### src/rtl/ast_framing_fifo_pkg.sv
// rtl/ast_framing_fifo_pkg.sv - shared widths, types and FSM states for the framing FIFO
package ast_framing_fifo_pkg;

  localparam int DATA_IN_W  = 64;
  localparam int CHANNEL_W  = 10;
  localparam int EMPTY_IN_W = $clog2(DATA_IN_W / 8) ? $clog2(DATA_IN_W / 8) : 1;
  localparam int FIFO_DEPTH = 8;

  typedef logic [CHANNEL_W-1:0]  channel_t;
  typedef logic [EMPTY_IN_W-1:0] empty_in_t;

  typedef enum logic {
    ST_IDLE   = 1'b0,
    ST_IN_PKT = 1'b1
  } state_t;

endpackage

### src/rtl/ast_fifo_mem.sv
// rtl/ast_fifo_mem.sv - register-array storage with one write port and asynchronous read
module ast_fifo_mem #(
  parameter int WIDTH = 8,
  parameter int DEPTH = 8,
  localparam int AW   = $clog2(DEPTH)
) (
  input  logic             clk,
  input  logic             we,
  input  logic [AW-1:0]    waddr,
  input  logic [WIDTH-1:0] wdata,
  input  logic [AW-1:0]    raddr,
  output logic [WIDTH-1:0] rdata
);

  logic [WIDTH-1:0] mem [DEPTH];

  // Storage is not reset: an entry is only observable after it has been written.
  always_ff @(posedge clk) begin
    if (we) begin
      mem[waddr] <= wdata;
    end
  end

  assign rdata = mem[raddr];

endmodule

### src/rtl/ast_framing_fifo.sv
// rtl/ast_framing_fifo.sv - packet-sanitising show-ahead FIFO ahead of the width converter
module ast_framing_fifo #(
  parameter int DATA_W    = ast_framing_fifo_pkg::DATA_IN_W,
  parameter int CHANNEL_W = ast_framing_fifo_pkg::CHANNEL_W,
  parameter int EMPTY_W   = $clog2(DATA_W / 8) ? $clog2(DATA_W / 8) : 1,
  parameter int DEPTH     = ast_framing_fifo_pkg::FIFO_DEPTH,
  parameter int CNT_W     = 16
) (
  input  logic                 clk_i,
  input  logic                 srst_i,
  input  logic [DATA_W-1:0]    ast_data_i,
  input  logic                 ast_startofpacket_i,
  input  logic                 ast_endofpacket_i,
  input  logic                 ast_valid_i,
  input  logic [EMPTY_W-1:0]   ast_empty_i,
  input  logic [CHANNEL_W-1:0] ast_channel_i,
  output logic                 ast_ready_o,
  output logic [DATA_W-1:0]    ast_data_o,
  output logic                 ast_startofpacket_o,
  output logic                 ast_endofpacket_o,
  output logic                 ast_valid_o,
  output logic [EMPTY_W-1:0]   ast_empty_o,
  output logic [CHANNEL_W-1:0] ast_channel_o,
  input  logic                 ast_ready_i,
  output logic [CNT_W-1:0]     drop_cnt_o,
  output logic                 sop_err_o
);

  import ast_framing_fifo_pkg::*;

  localparam int AW      = $clog2(DEPTH);
  localparam int PTR_W   = AW + 1;
  localparam int ENTRY_W = DATA_W + CHANNEL_W + EMPTY_W + 2;

  state_t               state_q, state_d;
  logic [PTR_W-1:0]     wr_ptr, rd_ptr, used;
  logic [CHANNEL_W-1:0] ch_q;
  logic [CNT_W-1:0]     drop_cnt;
  logic                 sop_err_q;

  logic                 accept, pop;
  logic                 wr_en, drop, latch_ch, sop_err_d;
  logic [CHANNEL_W-1:0] wr_channel;
  logic [EMPTY_W-1:0]   wr_empty;
  logic [ENTRY_W-1:0]   wr_entry, rd_entry;

  // Extra pointer MSB distinguishes full from empty when the address bits match.
  assign used        = wr_ptr - rd_ptr;
  assign ast_ready_o = !srst_i && (used < PTR_W'(DEPTH));
  assign accept      = ast_valid_i && ast_ready_o;
  assign ast_valid_o = (used != '0);
  assign pop         = ast_valid_o && ast_ready_i;

  // SOP beats carry their own channel; continuation beats inherit the packet's channel.
  assign wr_channel = ast_startofpacket_i ? ast_channel_i : ch_q;
  assign wr_empty   = ast_endofpacket_i ? ast_empty_i : '0;
  assign wr_entry   = {ast_data_i, wr_channel, wr_empty, ast_startofpacket_i, ast_endofpacket_i};

  ast_fifo_mem #(
    .WIDTH (ENTRY_W),
    .DEPTH (DEPTH)
  ) u_mem (
    .clk   (clk_i),
    .we    (wr_en),
    .waddr (wr_ptr[AW-1:0]),
    .wdata (wr_entry),
    .raddr (rd_ptr[AW-1:0]),
    .rdata (rd_entry)
  );

  // Outputs read zero whenever nothing is presented, including straight out of reset.
  assign {ast_data_o, ast_channel_o, ast_empty_o, ast_startofpacket_o, ast_endofpacket_o} =
    ast_valid_o ? rd_entry : '0;

  assign drop_cnt_o = drop_cnt;
  assign sop_err_o  = sop_err_q;

  // Framing decisions for each accepted beat: write, drop, re-latch channel, flag SOP error.
  always_comb begin
    state_d   = state_q;
    wr_en     = 1'b0;
    drop      = 1'b0;
    latch_ch  = 1'b0;
    sop_err_d = 1'b0;
    if (accept) begin
      if (ast_startofpacket_i) begin
        wr_en     = 1'b1;
        latch_ch  = 1'b1;
        sop_err_d = (state_q == ST_IN_PKT);
        state_d   = ast_endofpacket_i ? ST_IDLE : ST_IN_PKT;
      end else if (state_q == ST_IN_PKT) begin
        wr_en = 1'b1;
        if (ast_endofpacket_i) begin
          state_d = ST_IDLE;
        end
      end else begin
        drop = 1'b1;
      end
    end
  end

  // State, pointers, channel latch and status counters.
  always_ff @(posedge clk_i) begin
    if (srst_i) begin
      state_q   <= ST_IDLE;
      wr_ptr    <= '0;
      rd_ptr    <= '0;
      ch_q      <= '0;
      drop_cnt  <= '0;
      sop_err_q <= 1'b0;
    end else begin
      state_q   <= state_d;
      sop_err_q <= sop_err_d;
      if (wr_en) begin
        wr_ptr <= wr_ptr + PTR_W'(1);
      end
      if (pop) begin
        rd_ptr <= rd_ptr + PTR_W'(1);
      end
      if (latch_ch) begin
        ch_q <= ast_channel_i;
      end
      if (drop && (drop_cnt != '1)) begin
        drop_cnt <= drop_cnt + CNT_W'(1);
      end
    end
  end

endmodule

### config.mk
export PLATFORM = ihp-sg13g2
export DESIGN_NAME = ast_framing_fifo
export DESIGN_NICKNAME = d
export VERILOG_FILES = /design/src/rtl/ast_framing_fifo_pkg.sv /design/src/rtl/ast_fifo_mem.sv /design/src/rtl/ast_framing_fifo.sv
export SDC_FILE = /design/constraint.sdc
export NUM_CORES = 1
export LEC_CHECK = 0
export BUFFER_PORTS_ARGS = -buffer_cell sg13g2_buf_2
export CAP_MARGIN = 20
export CORE_ASPECT_RATIO = 1.25
export CORE_MARGIN = 20
export CORE_UTILIZATION = 40
export DETAILED_ROUTE_END_ITERATION = 6
export PLACE_DENSITY = 0.56
export SYNTH_ARGS = -nofsm -noshare
export SYNTH_HDL_FRONTEND = slang
export SYNTH_SLANG_ARGS = --single-unit
### constraint.sdc
create_clock -name clk_i -period 1.7 [get_ports clk_i]
set_input_delay 0.085 -clock clk_i [delete_from_list [all_inputs] [get_ports clk_i]]
set_output_delay 0.085 -clock clk_i [all_outputs]
set_load 0.05 [all_outputs]
# Word-level counts from Yosys, hierarchy flattened
# Memory sizes are Yosys's and may differ from the RTL's. A register that Yosys moved wholly into a read port is not among the register bits.
# Cells that the tools add are included.
# W data, S select, Z words.
# totals
reg_bits	36
ram_bits	632
in_bits	83
output_inout_bits	98
word_cells	40
n_memories	1
# mem_list
name	words	width	rd	rd_clocked_by_memory_dff	write_ports	line_no	source
u_mem.mem	8	79	1	1	1	ast_fifo_mem.sv:15	logic [WIDTH-1:0] mem [DEPTH];
# op_classes
addsub	4
n_lt_le_gt_ge	1
eq_ne	1
mux	18
bitwise	2
n_reduce_logical	7
# ops
operator	n
$mux W79	1
$add A16 B1 Y16 const B	1
$ne A16 B16 Y1 const B	1
$mux W1	13
$mux W10	1
$mux W3	3
$add A4 B1 Y4 const B	2
$logic_and A1 B1 Y1	4
$lt A4 B4 Y1 const B	1
$reduce_bool A4 Y1	1
$sub A4 B4 Y4	1
$reduce_or A3 Y1	1
$not A1 Y1	2
$logic_not A1 Y1	1

# Depth between registers and ports, before layout
# Gate-level depths: netlist of the first run.
# depth
depth_word	7
ltp_mapped	12

# Cells and area by module
# From an unflattened synthesis of the first run, not the netlist that was laid out.
# hier_totals
cells_unflattened	2020
area_unflattened_um2	57364.1
# modules_own_cells
mod	instances	cells_per_inst	area_each_um2	seq_area_each_um2
ast_fifo_mem	1	1712	52757.3	30960.9
ast_framing_fifo	1	308	4606.8	1763.6

# Worst setup path after synthesis of the first run
# No wires, ideal clock.
# synth_path
kind	register to register
startpoint	register drop_cnt[1], in the netlist drop_cnt_o[1]
endpoint	register drop_cnt[11], in the netlist drop_cnt_o[11]
t_arrival_ns	1.446
path_slack_ns	0.132
path_stages_with_launch	11
path_buffers	4
synth_period_minus_slack_ns	1.568
cell_sequence	dfrbpq_1 > buf_2 > and4_1 > buf_4 > nand2_2 > or2_1 > buf_1 > nand2b_1 > buf_1 > nor4_1 > mux2_1
# synth_between
elab_chain_len	2
word_cells_on_any_way	3
cone_classes	add/sub (1); eq/ne (1); reduce/logical (1)
# synth_lines
item	line_no	source
start: declaration	ast_framing_fifo.sv:38	logic [CNT_W-1:0] drop_cnt;
start signal: assignment	ast_framing_fifo.sv:124	drop_cnt <= drop_cnt + CNT_W'(1);
branches (longest 2 deep; another with $add A16 B1 Y16)	--	
# Several ways; the timed one is not identified.
# A chain may end at the register's enable or synchronous reset.

# Final worst setup path of the first run
# layout_path
startpoint	register rd_ptr[3]
endpoint	memory u_mem.mem[3][67] (netlist name)
# layout_between
elab_chain_len	7
# layout_lines
item	line_no	source
start: declaration	ast_framing_fifo.sv:36	logic [PTR_W-1:0] wr_ptr, rd_ptr, used;
start signal: assignment	ast_framing_fifo.sv:118	rd_ptr <= rd_ptr + PTR_W'(1);
$sub A4 B4 Y4	ast_framing_fifo.sv:48	assign used = wr_ptr - rd_ptr;
$lt A4 B4 Y1	ast_framing_fifo.sv:49	assign ast_ready_o = !srst_i && (used < PTR_W'(DEPTH));
$logic_and A1 B1 Y1	ast_framing_fifo.sv:49	
$logic_and A1 B1 Y1	ast_framing_fifo.sv:50	assign accept = ast_valid_i && ast_ready_o;
$mux W1	ast_framing_fifo.sv:85	if (accept) begin
$mux W1	ast_fifo_mem.sv:19	if (we) begin
$mux W1 (implied by the code)	ast_fifo_mem.sv:20	mem[waddr] <= wdata;
end: declaration	ast_fifo_mem.sv:15	
# Every way passes these cells.

==> results.txt, run 1 <==
- Result of the run: finished, violations left
- Failing checks: max-fanout violations
* Post-DRT Antenna Nets: 0
- Gpl congestion: 0.491
* Average wire per standard cell: 33.1 microns
- CTS Root Cell: buf_16
- On the final layout, the worst clock skew is 14.1 ps.
- Vias in the first global route: 20754
* Initial antenna violation count: 0
- In the routed layout, each cell is associated on average with a via count of 5.72.
* Num ports: 181
- In the final layout, flip-flops and latches occupy 0.0329 sq mm.
- The number of failing hold endpoints at the final stage was 0.
* Input/output buffers: 180
- Total of max-cap violations: 0
* Setup TNS: 0 ps
- Data on the critical path arrives at its endpoint at 1880 ps.
- Traced cell by cell, the critical path runs through xor2_1 > buf_1 > nor3_1 > nand3_1 > buf_4 > buf_1 > a21o_1 > buf_8 > buf_2 > buf_8 > mux2_1.
- Synth Cell Area: 0.0574 sq mm
- For this run, the number of Yosys warnings is 1.
- Excluding fillers, the count of instances in the completed layout stands at 3235.
* Cells after synthesis: 2157
- Of the available clock period, the critical path in the final layout requires 0.970.
- The number of max-slew violations in the final report was 0.
- The clock passes through at most 3 buffers.
- Detailed placement ended at an HPWL of 79600 microns.
- The repair_antennas step left the layout with diodes totalling 0.
- After floorplanning, the core was divided into 111 placement rows.
- Clock-pin slew was measured on the worst setup and hold paths at 20 ps.
* Ratio of total power to cell area: 626 mW/mm^2
- Pre-Repair DR Iteration Count: 6
- Number of max-fanout violations in the final report: 1
* Maximum fanout along the worst path: 8
- Total clock buffers created by CTS: 101
- Area growth, synth to finish: 27.2%
- Chip height: 464 microns
- The net count of the finished layout is 3307.
- CP endpoint kind: register
- Counting distinct cell types in the post-synthesis netlist gives 35.
* Initial cell density of the core: 0.404
- Setup repair after global routing could not meet its margin everywhere.
* Total congestion overflow: 0
- Worst vdd ir: 10.2 mV
* Largest stage delay on the critical path: 220 ps
* Number of fill cells: 7374
- On the critical path, the stage with the largest delay is an instance of dfrbpq_1.
- The worst path needs 1650 ps of the cycle, external delays included.
* Worst-Margin Slew: 327 ps
- Number of well-tap cells placed: 0
* Multi-input combinational cell area: 0.0218 sq mm
* Core ar.: 0.142 sq mm
- Worst rel slew slack: 0.870
* Worst Path Class, Setup: register to register
* Latest clock arrival within the worst-skew pair: 360 ps
- The H-tree was split into 4 levels.
* Fmax: 606 MHz
* Hold Crit Class: input pin to register
* Total wire length: 107000 microns
- Once placement completed, the tool counted placed cells totaling 3024.
- Number of clock sinks seen by CTS: 671
* Sequential share of the synthesized area: 0.572
* Maximum number of pins on one net before global-route repair: 17
* Fraction of final layout cells with drive strength greater than 1: 0.175
- Clock tree from TritonCTS: built
- X dimension of the die: 379 microns
- Summed over all cells, the static leakage comes to 4900 nW.
- Vias after detailed routing: 18490
* Iteration-0 DRC Markers: 564
- Setup violations remaining at the end of the flow were counted as 0.
- Required time of the critical path: 1930 ps
- Mean cell area of the mapped netlist: 26.6 sq um
- Post-layout util: 0.514
- Overall global routing resource usage: 0.0786
- Global-route wire length before repair: 160000 microns
- Drc violations: 0
- Startpoint kind of the worst setup timing path: register
- Die Area: 0.176 sq mm
* Post-synthesis register bit count: 671
==> sequential cells by signal, summed over array words and instances (netlist names), named ones only <==
register / flops
u_mem.mem: 632
rd_ptr: 4
drop_cnt_o: 16
ch_q: 10
sop_err_o: 1
state_q: 1
wr_ptr: 4
==> stage by stage <==
step	power, W	instance area [sq um]	hold WS [ps]	setup WS, ps
after floorplan	0.0288	62300	191	132
after global placement	0.0303	64400	264	-23.6
after detailed placement	0.0304	64400	271	-25.2
after CTS	0.0453	71500	2.74	0.295
after global routing	0.0471	73000	23.3	-46.2
final	0.0457	73000	74.8	50.7
==> layer usage <==
layer	vias up	wire length, microns	global-route usage	part of all wire
Metal3	114	47900	0.130	0.45
Metal5	-	11	0	0.00010
Metal1	9939	-	-	-
Metal2	8433	58800	0.189	0.55
Metal4	4	490	0	0.0046
==> power breakdown <==
group	internal (W)	switching [W]
logic	0.00405	0.00290
registers	0.0237	0.000588
clock network	0.00964	0.00483
total	0.0374	0.00831
==> critical path, delay by kind of cell, from the launching register on <==
kind / cells / cell delay (ps)
buffers and inverters: 6 / 610
xor gates and xnor gates: 1 / 140
muxes: 1 / 140
DFF: 1 / 220
AOI/OAI and AO/OA: 1 / 170
and+or+nand+nor: 2 / 240
==> cell usage in the layout (no fill, tap or decap), types with 41 or more instances in the layout <==
cell type,instances
dfrbpq_1,666
buf_2,152
buf_16,127
buf_1,93
tiehi,671
buf_4,66
nor2_1,60
buf_8,143
dlygate4sd3_1,77
mux4_1,158
nor2b_1,86
mux2_1,649
nor2_2,41
a21oi_1,85
==> final timing paths <==
kind	end	start	depth (start not counted)	slack, ps
setup / recovery	u_mem.mem[3][67]$_DFFE_PP_	rd_ptr[3]$_SDFFE_PP0P_	11	50
hold / removal	wr_ptr[2]$_SDFFE_PP0P_	ast_valid_i	4	70
setup reg to reg	u_mem.mem[3][67]$_DFFE_PP_	rd_ptr[3]$_SDFFE_PP0P_	11	50
hold reg to reg	ch_q[7]$_SDFFE_PP0P_	ch_q[7]$_SDFFE_PP0P_	2	300
==> kinds of logic (layout without fill, tap and decap cells) <==
kind of cell | after synthesis | after routing | share of synthesized area
buf+inv | 262 | 670 | 0.0519
xor+xnor | 10 | 10 | 0.00253
compound gates | 122 | 122 | 0.0197
mux | 807 | 807 | 0.310
other cells | 1 | 671 | 0.000126
flops | 671 | 671 | 0.572
simple gates | 284 | 284 | 0.0433
==> cell type report <==
type | instances | area share
repair buffers | 545 | 0.113
clock buffers | 113 | 0.0702
inverters | 11 | 0.000845
multi-input cells | 1223 | 0.299
clock inverters | 1 | 0.0000745
tie cells | 671 | 0.0667
flip-flops and latches | 671 | 0.450
==> what timing repair did <==
item                                    CTS  global route
hold endpoints to repair                534             0
pin swaps                                 3            17
endpoints found under the setup margin  112           378
hold buffers                             77             0
setup buffers                             5            15
gates resized for setup                 114           204
==> cell usage after synthesis <==
cell type / count / share of area
and2_1: 5 / 0.00079
a21oi_2: 1 / 0.00025
mux4_1: 158 / 0.10
nand3_1: 21 / 0.0033
buf_1: 148 / 0.019
buf_16: 8 / 0.0063
nand2b_2: 1 / 0.00025
nor2b_1: 88 / 0.014
mux2_1: 649 / 0.21
buf_8: 34 / 0.014
and3_1: 3 / 0.00066
nand2_1: 20 / 0.0025
a21o_1: 2 / 0.00044
buf_4: 24 / 0.0061
nor3_1: 11 / 0.0017
nor4_2: 4 / 0.0015
nor2b_2: 2 / 0.00044
xor2_1: 3 / 0.00076
o21ai_1: 14 / 0.0022
nor4_1: 3 / 0.00057
buf_2: 37 / 0.0058
nand2_2: 1 / 0.00019
and4_1: 3 / 0.00076
a221oi_1: 2 / 0.00051
xnor2_1: 7 / 0.0018
nor2_1: 101 / 0.013
inv_1: 11 / 0.0010
nand3b_1: 1 / 0.00022
nand2b_1: 6 / 0.00095
nand4_1: 4 / 0.00076
or2_1: 4 / 0.00063
tiehi: 1 / 0.00013
a21oi_1: 103 / 0.016
dfrbpq_1: 671 / 0.57
or3_1: 6 / 0.0013
No activity file was read; power rests on OpenSTA's default activity.
==> run 2, diff against run 1 <==
--- a/config.mk
+++ b/config.mk
@@ -14,4 +14,5 @@
 export PLACE_DENSITY = 0.56
 export SYNTH_ARGS = -nofsm -noshare
 export SYNTH_HDL_FRONTEND = slang
+export SYNTH_HIERARCHICAL = 1
 export SYNTH_SLANG_ARGS = --single-unit
==> results.txt, run 2 <==
- Result of the run: finished, violations left (unchanged)
* Failing checks: max-fanout violations, negative setup slack (was max-fanout violations)
* Synth Cell Area: 0.0574 sq mm (about the same)
- The category of the critical setup timing path was register to register (unchanged).
* Leading cell type in the layout, fill and taps excluded: mux2_1 (was tiehi)
- The share of the clock period used by the worst path came to 1.03 (was 0.970).
* Fin. max-slew vios: 0 (unchanged)
- Share of total power consumed by net switching: 0.191 (was 0.182)
- Most used DFF post-synth: dfrbpq_1 (unchanged)
- The data required time at the worst endpoint was 1920 ps (was 1930 ps).
- Post-Route Skew: 13.4 ps (was 14.1 ps)
- Number of max-fanout violations in the final report: 1 (unchanged)
* Detail Placement HPWL: 78800 microns (was 79600 microns)
- The die boundary width is 379 microns (about the same).
- The clock buffer count from CTS is 101 (unchanged).
- Buffer depth of the longest clock path: 3 (unchanged)
- Clock transition time at the flip-flop clock pins of the worst setup and hold paths: 20 ps (about the same)
- Overall global routing resource usage: 0.0795 (was 0.0786)
* Diodes inserted: 0 (unchanged)
- Area growth, synth to finish: 33.1% (was 27.2%)
* Maximum fanout along the worst path: 6 (was 8)
- Worst hold slack: 112 ps (was 74.8 ps)
- Library cell with the highest instance count after synthesis: mux2_1 (was dfrbpq_1)
- The worst path setup slack after routing came to -42.7 ps (was 50.7 ps).
* Iteration-0 DRC Markers: 659 (was 564)
- The sequential cell area is 0.0327 sq mm (was 0.0329 sq mm).
- Average wire per standard cell: 34.2 microns (was 33.1 microns)
- Chip height: 463 microns (was 464 microns)
* Post-DRT Antenna Nets: 0 (unchanged)
- The global placement routability congestion was 0.489 (was 0.491).
- Count of nets after finishing: 3240 (was 3307)
- Cell types with the largest area share after synthesis: dfrbpq_1, mux2_1, mux4_1 (unchanged).
- Setup Viol. Count Final: 109 (was 0)
- The synthesized area per cell is 28.4 sq um (was 26.6 sq um).
- The fraction of layout instances using a drive strength above 1 came to 0.187 (was 0.175).
- The sequential power share is 0.521 (was 0.532).
- The switching power came to 0.00926 W (was 0.00831 W).
* Input/output buffers: 180 (unchanged)
* Ratio of total power to cell area: 635 mW/mm^2 (was 626 mW/mm^2)
* Sequential share of the synthesized area: 0.570 (was 0.572)
- Clk network pwr share: 0.299 (was 0.316)
- Largest area contributor in the netlist: dfrbpq_1 (unchanged)
* Core ar.: 0.142 sq mm (unchanged)
- The worst setup slack after placement came to -94.4 ps (was -25.2 ps).
* Num ports: 181 (unchanged)
- Number of well-tap cells placed: 0 (unchanged)
* Vias in the first global route: 20212 (was 20754)
- The number of design rule violations left after detail routing came to 0 (unchanged).
- The busiest layer in global routing was Metal2 (unchanged).
- Post-synthesis register bit count: 668 (was 671)
- The Metal3 global-route usage was 0.125 (was 0.130).
* Latest clock arrival within the worst-skew pair: 350 ps (was 360 ps)
* RSZ-0062 raised after global routing: yes (unchanged)
- CP endpoint kind: register (unchanged)
- The data arrival time at the worst-slack endpoint came to 1960 ps (was 1880 ps).
- Fmax: 574 MHz (was 606 MHz)
* Total of max-cap violations: 0 (unchanged)
- The cell area after placement came to 0.0646 sq mm (was 0.0644 sq mm).
- The utilization after layout came to 0.538 (was 0.514).
- The time the final worst path needs with I/O delays and setup is 1740 ps (was 1650 ps).
- Number of placement rows: 111 (unchanged)
- The register with the most flip-flops is u_mem/mem (was u_mem.mem).
* Initial antenna violation count: 0 (unchanged)
- The internal power consumption came to 0.0392 W (was 0.0374 W).
- The clock root buffer master is buf_16 (unchanged).
- The number of optimization iterations in the first detailed-route pass was 4 (was 6).
- Worst-Margin Slew: 324 ps (was 327 ps)
- Cells after synthesis: 2020 (was 2157)
- Die Area: 0.175 sq mm (was 0.176 sq mm)
* Global Route Metal2 Usage: 0.200 (was 0.189)
- Final hold violation count: 0 (unchanged)
* Worst rel slew slack: 0.871 (was 0.870)
- Worst vdd ir: 15.0 mV (was 10.2 mV)
- Multi-input combinational cell area: 0.0217 sq mm (was 0.0218 sq mm)
- The starting utilization of the core area came to 0.404 (about the same).
- The count of cell types in the netlist is 36 (was 35).
* Hold Crit Class: input pin to register (unchanged)
- Post-route standard cell area excluding fillers: 0.0763 sq mm (was 0.0730 sq mm)
- The flip-flop count of the largest register after layout was 632 (unchanged).
- Startpoint kind of the worst setup timing path: register (unchanged)
- Commonest cells after routing, fill and taps aside: mux2_1, tiehi, dfrbpq_1 (was tiehi, dfrbpq_1, mux2_1)
- The share of the synthesized area in the top cell type was 0.570 (was 0.572).
- The leakage component of the power was 4820 nW (was 4900 nW).
- Fraction of power consumed by combinational cells: 0.179 (was 0.152)
- Top cells by count, synth: mux2_1, dfrbpq_1, mux4_1 (was dfrbpq_1, mux2_1, mux4_1).
- The wire length of the first global-routing pass was 161000 microns (was 160000 microns).
- Total wire length: 108000 microns (was 107000 microns)
- Number of clock sinks seen by CTS: 668 (was 671)
- The overall power after layout came to 0.0485 W (was 0.0457 W).
- Post-detailed-route via-to-cell ratio: 5.65 (was 5.72)
* Number of levels in the clock H-tree: 4 (unchanged)
* Total congestion overflow: 0 (unchanged)
* Number of fill cells: 7112 (was 7374)
* Maximum number of pins on one net before global-route repair: 17 (unchanged)
- Metal4 usage in global routing: 0 (unchanged)
- Synth warnings: 4 (was 1)
* Vias after detailed routing: 17896 (was 18490)
- Clock tree from TritonCTS: built (unchanged)
run 2: cell types whose count changed after synthesis, moves of 9 or more:
cell	change
a21oi_1	-89
o21ai_1	-10
nor2b_1	-67
buf_4	+21
mux2_1	+89
nand2_1	-10
and2_1	+80
nor2_1	-82
buf_8	+23
buf_1	-45
buf_2	-30
nand3_1	-9
run 2: logic make-up (layout without fill, tap and decap cells):
kind of cell / Yosys count / after routing / share of synthesized area
muxes: 897 / 897 / 0.339
AOI/OAI and AO/OA: 25 / 25 / 0.00446
DFF: 668 / 668 / 0.570
and+or+nand+nor: 192 / 192 / 0.0314
xor gates and xnor gates: 11 / 11 / 0.00278
other: 2 / 668 / 0.000253
buffers and inverters: 225 / 707 / 0.0519
run 2: critical path, stage by stage, from the launching register on:
cell	delay, ps
dfrbpq_2	200
nand2b_1	120
a21oi_2	90
and4_2	200
nor2_2	50
nor3_2	190
nand2b_2	150
nor2_2	150
buf_8	140
buf_2	90
buf_8	80
mux2_1	150
run 2: metrics by stage:
| stage | setup TNS [ps] | cells |
|---|---|---|
| floorplan | -38.8 | 2686 |
| global placement | -3920 | 2898 |
| detailed placement | -1160 | 2898 |
| CTS | -1210 | 3110 |
| global route | -54780 | 3168 |
| finish | -1400 | 3168 |
run 2: worst paths after layout:
check,start,end,slack [ps],cells after the start
worst max-delay path,rd_ptr[2]$_SDFFE_PP0P_,u_mem/mem[4][0]$_DFFE_PP_,-40,11
worst min-delay path,ast_empty_i[0],u_mem/mem[7][2]$_DFFE_PP_,110,3
worst max register to register,rd_ptr[2]$_SDFFE_PP0P_,u_mem/mem[4][0]$_DFFE_PP_,-40,11
worst min register to register,state_q$_SDFFE_PP0P_,sop_err_o$_SDFF_PP0_,290,1
run 2: per-layer routing:
layer   wire length, microns  up-vias
Metal1                     -     9680
Metal3                 45400       56
Metal4                   385        0
Metal5                     0        -
Metal2                 62500     8160
run 2: timing repair:
item / in CTS / in global routing
resized for setup: 272 / 200
endpoints found under the hold margin: 525 / 0
pin swaps: 13 / 25
setup buffers: 22 / 62
setup endpoints to repair: 309 / 700
hold buffers: 76 / 0
run 2: power groups by stage:
stage               combinational [W]  sequential (W)  clock [W]
global placement              0.00734          0.0254          0
floorplan                     0.00559          0.0251          0
finish                        0.00869          0.0253     0.0145
global route                  0.00934          0.0254     0.0152
detailed placement            0.00736          0.0255          0
CTS                           0.00819          0.0253     0.0147
run 2: cell type report:
type | count | area share
multi-input combinational | 1125 | 0.284
sequential | 668 | 0.429
tie | 668 | 0.0635
clock buffer | 113 | 0.0671
timing repair buffer | 584 | 0.155
inverter | 9 | 0.000642
clock inverter | 1 | 0.000143
==> run 3, diff against run 2 <==
--- a/config.mk
+++ b/config.mk
@@ -5,13 +5,13 @@
 export SDC_FILE = /design/constraint.sdc
 export NUM_CORES = 1
 export LEC_CHECK = 0
-export BUFFER_PORTS_ARGS = -buffer_cell sg13g2_buf_2
 export CAP_MARGIN = 20
 export CORE_ASPECT_RATIO = 1.25
 export CORE_MARGIN = 20
 export CORE_UTILIZATION = 40
 export DETAILED_ROUTE_END_ITERATION = 6
-export PLACE_DENSITY = 0.56
+export DONT_BUFFER_PORTS = 1
+export PLACE_DENSITY = 0.54
 export SYNTH_ARGS = -nofsm -noshare
 export SYNTH_HDL_FRONTEND = slang
 export SYNTH_HIERARCHICAL = 1
==> results.txt, run 3 (synthesis gave the netlist of run 2 again) <==
* Required time of the critical path: 1930 ps (was 1920 ps)
- Startpoint kind of the worst setup timing path: register (unchanged)
- The time the final worst path needs with I/O delays and setup is 1770 ps (was 1740 ps).
- The worst setup slack after placement was -44.4 ps (was -94.4 ps).
* Fin. max-slew vios: 0 (unchanged)
- The final design instance area without fill is 0.0754 sq mm (was 0.0763 sq mm).
- The residual overflow from global routing was 0 (unchanged).
- Instance area at placement: 0.0651 sq mm (was 0.0646 sq mm)
- Post-layout worst setup margin: -70.3 ps (was -42.7 ps)
- The clock buffer count from CTS came to 101 (unchanged).
- Global-route wire length before repair: 159000 microns (was 161000 microns)
- Number of placement rows: 111 (unchanged)
- Count of nets after finishing: 3140 (was 3240)
* Fmax: 565 MHz (was 574 MHz)
- Number of well-tap cells placed: 0 (unchanged)
* Ratio of total power to cell area: 641 mW/mm^2 (was 635 mW/mm^2)
- Average wire per standard cell: 35.0 microns (was 34.2 microns)
* Hold Crit Class: input pin to register (unchanged)
* Area growth, synth to finish: 31.4% (was 33.1%)
- The number of design rule violations left after detail routing is 0 (unchanged).
- The share of the clock period used by the worst path came to 1.04 (was 1.03).
* Total power: 0.0484 W (was 0.0485 W)
- The aggregate negative setup slack is -7440 ps (was -1400 ps).
* Post-layout util: 0.531 (was 0.538)
- The largest voltage drop on the vdd net came to 7.73 mV (was 15.0 mV).
* Maximum number of pins on one net before global-route repair: 45 (was 17)
* Die Area: 0.175 sq mm (unchanged)
- The global-route total usage across every layer is 0.0787 (was 0.0795).
- Maximum fanout along the worst path: 8 (was 6)
* Number of clock sinks seen by CTS: 668 (unchanged)
* Register containing the most flip-flops in the final layout: u_mem/mem (unchanged)
* Clock tree from TritonCTS: built (unchanged)
* Diodes inserted: 0 (unchanged)
- The post-CTS clock slew at the launch and capture registers of the worst setup and hold paths was 30 ps (was 20 ps).
- The final wirelength is 107000 microns (was 108000 microns).
* Top Family by Delay on Critical Path: simple AND/OR/NAND/NOR gates (unchanged)
- The data arrival time at the worst-slack endpoint is 2000 ps (was 1960 ps).
* Flip-flop count of the largest register after layout: 632 (unchanged)
* Setup Viol. Count Final: 379 (was 109)
- Failing checks: max-fanout violations, negative setup slack (unchanged)
* Leading cell type in the layout, fill and taps excluded: mux2_1 (unchanged)
* Number of fill cells: 7160 (was 7112)
- The initial detailed-routing violation count came to 519 (was 659).
- The area of combinational cells with multiple inputs is 0.0217 sq mm (about the same).
- Most common cell type on the critical path: nand2b_2
- CTS Root Cell: buf_16 (unchanged)
- Pre-Repair DR Iteration Count: 4 (unchanged)
* Initial antenna violation count: 0 (unchanged)
* Core ar.: 0.142 sq mm (unchanged)
* Num ports: 181 (unchanged)
- The starting utilization of the core area was 0.404 (unchanged).
* Cell with the largest stage delay on the worst path: nand4_1 (was dfrbpq_2)
- Largest stage delay on the critical path: 230 ps (was 200 ps)
- The worst-case headroom to the max-slew limit is 0.876 (was 0.871).
- The via count normalized by instance count came to 5.73 (was 5.65).
- Post-Route Skew: 6.26 ps (was 13.4 ps)
* Final hold violation count: 0 (unchanged)
- The total via count in the routed design was 17579 (was 17896).
- Chip height: 463 microns (unchanged)
* Gpl congestion: 0.484 (was 0.489)
- The sequential cell area came to 0.0327 sq mm (about the same).
- Number of levels in the clock H-tree: 4 (unchanged)
- RSZ-0062 raised after global routing: yes (unchanged).
- The number of buffers on the longest clock path came to 3 (unchanged).
* Result of the run: finished, violations left (unchanged)
- The number of max-cap violations was 0 (unchanged).
- The number of global-route vias before repair was 19967 (was 20212).
- The type of element capturing the critical path is a register (unchanged).
- Worst Path Class, Setup: register to register (unchanged)
* Leakage power total: 4870 nW (was 4820 nW)
- The half-perimeter wire length of the detailed placement result came to 78300 microns (was 78800 microns).
- The actual transition at the worst max-transition pin was 311 ps (was 324 ps).
- Fraction of final layout cells with drive strength greater than 1: 0.150 (was 0.187)
- The latest clock arrival within the worst-skew pair is 350 ps (about the same).
- Cells traversed along the worst timing path: nand2b_1 > nand4_1 > a21oi_2 > nor2_2 > nor3_2 > nand2b_2 > nand2b_2 > buf_16 > buf_2 > buf_8 > mux2_1 (was nand2b_1 > a21oi_2 > and4_2 > nor2_2 > nor3_2 > nand2b_2 > nor2_2 > buf_8 > buf_2 > buf_8 > mux2_1).
* Post-DRT Antenna Nets: 0 (unchanged)
* Input/output buffers: 0 (was 180)
- Commonest cells after routing, fill and taps aside: mux2_1, tiehi, dfrbpq_1 (unchanged).
- X dimension of the die: 379 microns (unchanged)
* Number of max-fanout violations in the final report: 1 (unchanged)
- Buf/Inv on CP: 3 (unchanged)
run 3: what timing repair did:
action                                 CTS  global route
setup buffers                            9            36
resized for setup                      151           162
setup endpoints to repair              183           702
hold buffers                            86             0
endpoints found under the hold margin  576             0
pin swaps                               10            10
run 3: worst register-to-register path: cells and delay by family (launching register included):
kind                   cells  stage delay [ps]
and+or+nand+nor            6              850
muxes                      1              130
AOI/OAI and AO/OA          1              160
buffers and inverters      3              290
DFF                        1              210
run 3: worst paths after layout:
kind	cells after the start	to	from	slack, ps
hold / removal	4	wr_ptr[1]$_SDFFE_PP0P_	ast_valid_i	100
setup / recovery	11	u_mem/mem[0][29]$_DFFE_PP_	rd_ptr[1]$_SDFFE_PP0P_	-70
hold reg to reg	2	state_q$_SDFFE_PP0P_	state_q$_SDFFE_PP0P_	300
setup reg to reg	11	u_mem/mem[0][29]$_DFFE_PP_	rd_ptr[1]$_SDFFE_PP0P_	-70
run 3: stage by stage:
| stage | hold slack [ps] | cells |
|---|---|---|
| 6_report | 101 | 3068 |
| 5_1_grt | 30.3 | 3068 |
| 4_1_cts | 21.7 | 3026 |
| 3_5_place_dp | 168 | 2817 |
| 3_3_place_gp | 164 | 2817 |
| 2_1_floorplan | 214 | 2686 |
run 3: where the power goes:
part           switching [W]  internal (W)  total, W
sequential          0.000795        0.0245    0.0253
clock                0.00484       0.00964    0.0145
combinational        0.00356       0.00504   0.00860
run 3: layout make-up:
type	count	share of cell area
tie	668	0.0643
clock inverter	1	0.000144
timing repair buffer	484	0.145
multi-input combinational	1125	0.288
inverter	9	0.000650
clock buffer	113	0.0680
sequential	668	0.434
run 3: per-layer routing:
metal,wire (microns),vias up,track usage
Metal4,714,0,0
Metal3,44800,75,0.121
Metal2,62000,7996,0.201
Metal1,-,9508,-
Metal5,0,-,0
